[src/rtl/reg_file_mp_pkg.sv]
// Shared defaults and helpers for the multi-port integer register file.
package reg_file_mp_pkg;

    localparam int RF_XLEN   = 32;
    localparam int RF_ADDR_W = 5;
    localparam int RF_NUM_RD = 2;
    localparam int RF_NUM_WR = 2;
    localparam int RF_BYPASS = 1;

    function automatic int pow2(input int n);
        return 1 << n;
    endfunction

endpackage

[src/rtl/reg_file_scoreboard.sv]
// Pending-write busy bits: set on issue, cleared by writeback, set wins.
module reg_file_scoreboard
    import reg_file_mp_pkg::*;
#(
    parameter int ADDR_WIDTH = RF_ADDR_W,
    parameter int NUM_RD     = RF_NUM_RD,
    parameter int NUM_WR     = RF_NUM_WR
) (
    input  logic                         clk,
    input  logic                         rst_n,
    input  logic                         i_set,
    input  logic [ADDR_WIDTH-1:0]        i_set_adr,
    input  logic [NUM_WR-1:0]            i_clr,
    input  logic [NUM_WR*ADDR_WIDTH-1:0] i_clr_adr,
    input  logic [NUM_RD*ADDR_WIDTH-1:0] i_qry_adr,
    output logic [NUM_RD-1:0]            o_busy
);

    localparam int DEPTH = pow2(ADDR_WIDTH);

    logic [DEPTH-1:0]      r_busy;
    logic [DEPTH-1:0]      w_nxt;
    logic [ADDR_WIDTH-1:0] w_cadr [NUM_WR];

    generate
        for (genvar j = 0; j < NUM_WR; j++) begin : g_clr
            assign w_cadr[j] = i_clr_adr[j*ADDR_WIDTH +: ADDR_WIDTH];
        end
    endgenerate

    // Clears first, then set, so a newly issued producer overrides writeback.
    always_comb begin
        w_nxt = r_busy;
        for (int j = 0; j < NUM_WR; j++) begin
            if (i_clr[j] && (w_cadr[j] != '0)) begin
                w_nxt[w_cadr[j]] = 1'b0;
            end
        end
        if (i_set && (i_set_adr != '0)) begin
            w_nxt[i_set_adr] = 1'b1;
        end
        w_nxt[0] = 1'b0;
    end

    always_ff @(posedge clk or negedge rst_n) begin
        if (!rst_n) begin
            r_busy <= '0;
        end else begin
            r_busy <= w_nxt;
        end
    end

    generate
        for (genvar i = 0; i < NUM_RD; i++) begin : g_qry
            assign o_busy[i] = r_busy[i_qry_adr[i*ADDR_WIDTH +: ADDR_WIDTH]];
        end
    endgenerate

endmodule

[src/rtl/reg_file_mp.sv]
// Multi-port register file: prioritised writes, optional bypass, x0 hardwired.
module reg_file_mp
    import reg_file_mp_pkg::*;
#(
    parameter int XLEN       = RF_XLEN,
    parameter int ADDR_WIDTH = RF_ADDR_W,
    parameter int NUM_RD     = RF_NUM_RD,
    parameter int NUM_WR     = RF_NUM_WR,
    parameter int BYPASS     = RF_BYPASS
) (
    input  logic                         clk,
    input  logic                         rst_n,
    input  logic [NUM_RD*ADDR_WIDTH-1:0] rd_adr,
    output logic [NUM_RD*XLEN-1:0]       rd_data,
    output logic [NUM_RD-1:0]            rd_busy,
    input  logic [NUM_WR-1:0]            we,
    input  logic [NUM_WR*ADDR_WIDTH-1:0] wr_adr,
    input  logic [NUM_WR*XLEN-1:0]       wr_data,
    input  logic                         sb_set,
    input  logic [ADDR_WIDTH-1:0]        sb_adr
);

    localparam int DEPTH = pow2(ADDR_WIDTH);

    logic [XLEN-1:0]       r_mem [DEPTH];
    logic [ADDR_WIDTH-1:0] w_wadr [NUM_WR];
    logic [XLEN-1:0]       w_wdat [NUM_WR];
    logic [NUM_WR-1:0]     w_wen;
    logic [NUM_RD-1:0]     w_busy_q;

    generate
        for (genvar j = 0; j < NUM_WR; j++) begin : g_wr
            assign w_wadr[j] = wr_adr[j*ADDR_WIDTH +: ADDR_WIDTH];
            assign w_wdat[j] = wr_data[j*XLEN +: XLEN];
            assign w_wen[j]  = we[j] && (w_wadr[j] != '0);
        end
    endgenerate

    // Ascending port order: the last assignment, the highest port, wins.
    always_ff @(posedge clk or negedge rst_n) begin
        if (!rst_n) begin
            for (int k = 0; k < DEPTH; k++) begin
                r_mem[k] <= '0;
            end
        end else begin
            for (int j = 0; j < NUM_WR; j++) begin
                if (w_wen[j]) begin
                    r_mem[w_wadr[j]] <= w_wdat[j];
                end
            end
        end
    end

    reg_file_scoreboard #(
        .ADDR_WIDTH (ADDR_WIDTH),
        .NUM_RD     (NUM_RD),
        .NUM_WR     (NUM_WR)
    ) u_sb (
        .clk       (clk),
        .rst_n     (rst_n),
        .i_set     (sb_set),
        .i_set_adr (sb_adr),
        .i_clr     (w_wen),
        .i_clr_adr (wr_adr),
        .i_qry_adr (rd_adr),
        .o_busy    (w_busy_q)
    );

    generate
        for (genvar i = 0; i < NUM_RD; i++) begin : g_rd
            logic [ADDR_WIDTH-1:0] w_radr;
            logic [XLEN-1:0]       w_fwd;
            logic                  w_match;

            assign w_radr = rd_adr[i*ADDR_WIDTH +: ADDR_WIDTH];

            always_comb begin
                w_match = 1'b0;
                w_fwd   = '0;
                for (int j = 0; j < NUM_WR; j++) begin
                    if (w_wen[j] && (w_wadr[j] == w_radr)) begin
                        w_match = 1'b1;
                        w_fwd   = w_wdat[j];
                    end
                end
            end

            // Outputs are forced low during reset so bypass cannot leak data.
            assign rd_data[i*XLEN +: XLEN] =
                (!rst_n || (w_radr == '0)) ? '0 :
                ((BYPASS != 0) && w_match) ? w_fwd :
                r_mem[w_radr];

            assign rd_busy[i] = rst_n && w_busy_q[i] &&
                                !((BYPASS != 0) && w_match);
        end
    endgenerate

endmodule

[config.mk]
export PLATFORM = asap7
export DESIGN_NAME = reg_file_mp
export DESIGN_NICKNAME = d
export VERILOG_FILES = /design/src/rtl/reg_file_mp_pkg.sv /design/src/rtl/reg_file_scoreboard.sv /design/src/rtl/reg_file_mp.sv
export SDC_FILE = /design/constraint.sdc
export NUM_CORES = 2
export LEC_CHECK = 0
export BUFFER_PORTS_ARGS = -buffer_cell BUFx2_ASAP7_75t_R
export CORE_MARGIN = 1
export CORE_UTILIZATION = 64
export CORNER = BC
export DETAILED_ROUTE_END_ITERATION = 10
export GPL_TIMING_DRIVEN = 0
export PLACE_DENSITY = 0.9
export SETUP_SLACK_MARGIN = 20.0
export SYNTH_ARGS = -nofsm -noshare
export SYNTH_HDL_FRONTEND = slang
export SYNTH_HIERARCHICAL = 1
export SYNTH_MINIMUM_KEEP_SIZE = 0
export SYNTH_SLANG_ARGS = --single-unit
[constraint.sdc]
# times in ps, capacitances in fF
create_clock -name clk -period 310 [get_ports clk]
set_clock_uncertainty 10 [all_clocks]
set_input_delay 46.5 -clock clk [delete_from_list [all_inputs] [get_ports clk]]
set_output_delay 46.5 -clock clk [all_outputs]
set_load 3 [all_outputs]
==> results.yml <==
status:
  status: "finished with violations"
  violations: "negative hold slack, max-slew violations, negative setup slack"
yosys:
  seq_area_frac_synth: 0.3536
  synth_comb_area_leader: "compound AO/OA/AOI/OAI gates"
  synthTopCellsByArea: "DFFASRHQNx1 35%, OA211x2 9.8%, NAND2x1 7.5%"
  synth-compound-area-share: 0.3657
  synth_fa_ha_area_frac: 0
  synth_top_area_frac: 0.3536
  syn_inst: 8380
  synth_cell_types: 36
  synth-simple-area-share: 0.1737
  yosys.area.top_type: "DFFASRHQNx1"
  ys_ff_latch: 1023
  yosys_warnings: 33
  ys.flop_type: "DFFASRHQNx1"
  syn_avg_cell_area_sq_um: 0.1309
  async_flop_share: 1.000
  synthXorXnorAreaFrac: 0.002924
  syn_area_sq_um: 1097
pwr:
  irDropWorstVdd_mv: 7.052
  leakagePower_uw: 0.6634
  power.density_nw_per_um2: 16020
  power.total_uw: 20010
placement:
  dpl_worst_slack_ps: -126.7
  globalplace.congestion: 0.9300
  port_buffers: 131
  dp.cells: 9925
  hpwl_mm: 41.34
floorplan:
  io_pins: 160
  dieArea_sq_um: 1883
  initial_core_util: 0.6419
  fp-row-count: 153
  chipWidth_um: 43.40
  die_h_um: 43.40
  fp.coreArea_sq_um: 1709
clock_network:
  clkTransAtPathRegs_ps: 21
  htree_levels: 2
  cts_inserted_buffers: 54
  root_buffer: "BUFx8"
  cts_tree: "built"
  cts_sinks: 1023
  clockBufferDepth: 3
  worst_skew_pair.late_latency_ps: 90
cells_and_area:
  final_nets: 10077
  stdcell_count: 10411
  diodes: 0
  drive_gt1_frac: 0.4035
  layout_common_cells: "1023 x DFFASRHQNx1, 1023 x TIEHIx1, 932 x NAND2x1"
  syn2layout_area_growth_pct: 13.94
critical_path:
  critical_path.most_common_cell: "BUFx3"
  worst-path-buf-inv: 4
  end_kind: "output port"
  cp-start-kind: "primary input"
  crit_family: "buffers and inverters"
  cpPeakStageDelay_ps: 50
  path_class: "primary input to output port"
  reg2reg_slack_ps: 149
  cp.arrival_ps: 327
  path_cells: "BUFx3 > INVx3 > BUFx2 > AND3x1 > OA211x2 > OR5x1 > AO32x1 > BUFx3"
  critPathRequiredTime_ps: 254
  crit_path_top_delay_cell: "AND3x1"
  path_max_fanout: 11
hold_path:
  worst_hold_path_type: "primary input to flip-flop"
timing:
  hold_viol: 1
  slew-limit-headroom: -0.4802
  hold_slack_ps: -0.6669
  fmax_mhz: 2608
  rsz0062_at_grt: "true"
  worstMarginPinSlew_ps: 473.7
  finalSetupViolCount: 66
  final_max_slew_viol_count: 67
  min_period_over_period: 1.237
  tns_ps: -3711
  period_needed_ps: 383.5
  worst_slack_ps: -73.46
grt:
  grt_max_degree: 112
  gr-usage-m3: 0.5438
  globalRouteTotalUtil: 0.3346
  m2_usage: 0.5410
  grt_pass1_vias: 93491
  grt_use_m4: 0.2947
  grt_pass1_wl_mm: 71.46
  grt_overflow: 0
  grt.busiest_layer: "M3"
routing:
  dr.pass1.iters: 9
  dr.first_iter.drc_count: 7824
  drt-total-wl_mm: 56.59
  wire_per_inst_um: 5.436
  routed_via_density: 11.57
  vias: 120507
  drtAntennaViolNets: 0
  drc: 0
flow_run:
  cap_violations: 0
repair_timing:
action,CTS,global route
hold buffers,169,0
gates cloned,14,5
setup endpoints to repair,66,66
pin swaps,149,110
hold endpoints to repair,552,0
setup buffers,136,61
synth_stat cells, types with 11 or more instances:
cell and n:
AOI221x1 20, OR2x2 26, DFFASRHQNx1 1023, OR4x1 102
AND4x1 11, AOI21x1 236, AOI22x1 44, AND3x1 149
NOR2x1 421, NAND2x1 935, AND2x2 342, AO22x1 39
BUFx3 78, INVx1 883, XNOR2x2 20, OR3x1 150
BUFx2 912, OAI21x1 47, AO32x1 86, OA21x2 619
AO221x1 412, OA211x2 926, AO21x1 458, AO222x2 405
report_power, final:
group,internal [uW],switching [uW]
clock,1830,2080
combinational,4270,3920
sequential,6240,1670
kinds of logic (layout without fill, tap and decap cells):
| family | Yosys count | after routing |
|---|---|---|
| buffers and inverters | 1890 | 2517 |
| flip-flops | 1023 | 1023 |
| AND/OR/NAND/NOR | 2151 | 2151 |
| AO/OA/AOI/OAI | 3294 | 3294 |
| XOR/XNOR | 20 | 20 |
| other | 2 | 1023 |
metrics by stage:
stage | cell area (sq um) | utilization
global placement | 1162 | 0.6801
CTS | 1237 | 0.7237
floorplan | 1141 | -
global route | 1250 | 0.7313
detailed placement | 1166 | 0.6824
finish | 1250 | 0.7313
worst register-to-register path: stages, from the launching register on:
cell,delay (ps)
DFFASRHQNx1,54
BUFx3,23
BUFx3,19
NOR2x1,9
AO221x1,17
OA21x2,16
registers in the layout (all words and copies together) (netlist names):
name	cells
u_sb/r_busy	31
r_mem	992
layer usage:
metal | part of all wire | wire length (um)
M7 | 0.018 | 1024
M6 | 0.048 | 2728
M5 | 0.14 | 8185
M4 | 0.25 | 14390
M3 | 0.36 | 20620
M2 | 0.17 | 9645
cell type report:
cell class | instances | area [sq um]
fill | 7451 | 459.1
clock buffer | 64 | 18.68
tie | 1023 | 44.75
timing repair buffer | 526 | 50.37
sequential | 1023 | 387.8
clock inverter | 37 | 5.788
buffer | 1006 | 94.46
multi-input combinational | 5465 | 597.3
inverter | 884 | 39.31
tap | 383 | 11.17
path summary, 6_finish.rpt:
check                                      from         endpoint  cells past startpoint
worst max-delay path                  rd_adr[5]      rd_data[63]                      8
worst min-delay path                wr_data[15]       r_mem[367]                      4
worst max register to register       r_mem[209]       r_mem[209]                      5
worst min register to register  u_sb/r_busy[20]  u_sb/r_busy[20]                      2
max in group asynchronous                 rst_n       r_mem[620]                      7
min in group asynchronous                 rst_n  u_sb/r_busy[27]                      5
Note: power is estimated with default switching activity, not from simulation.
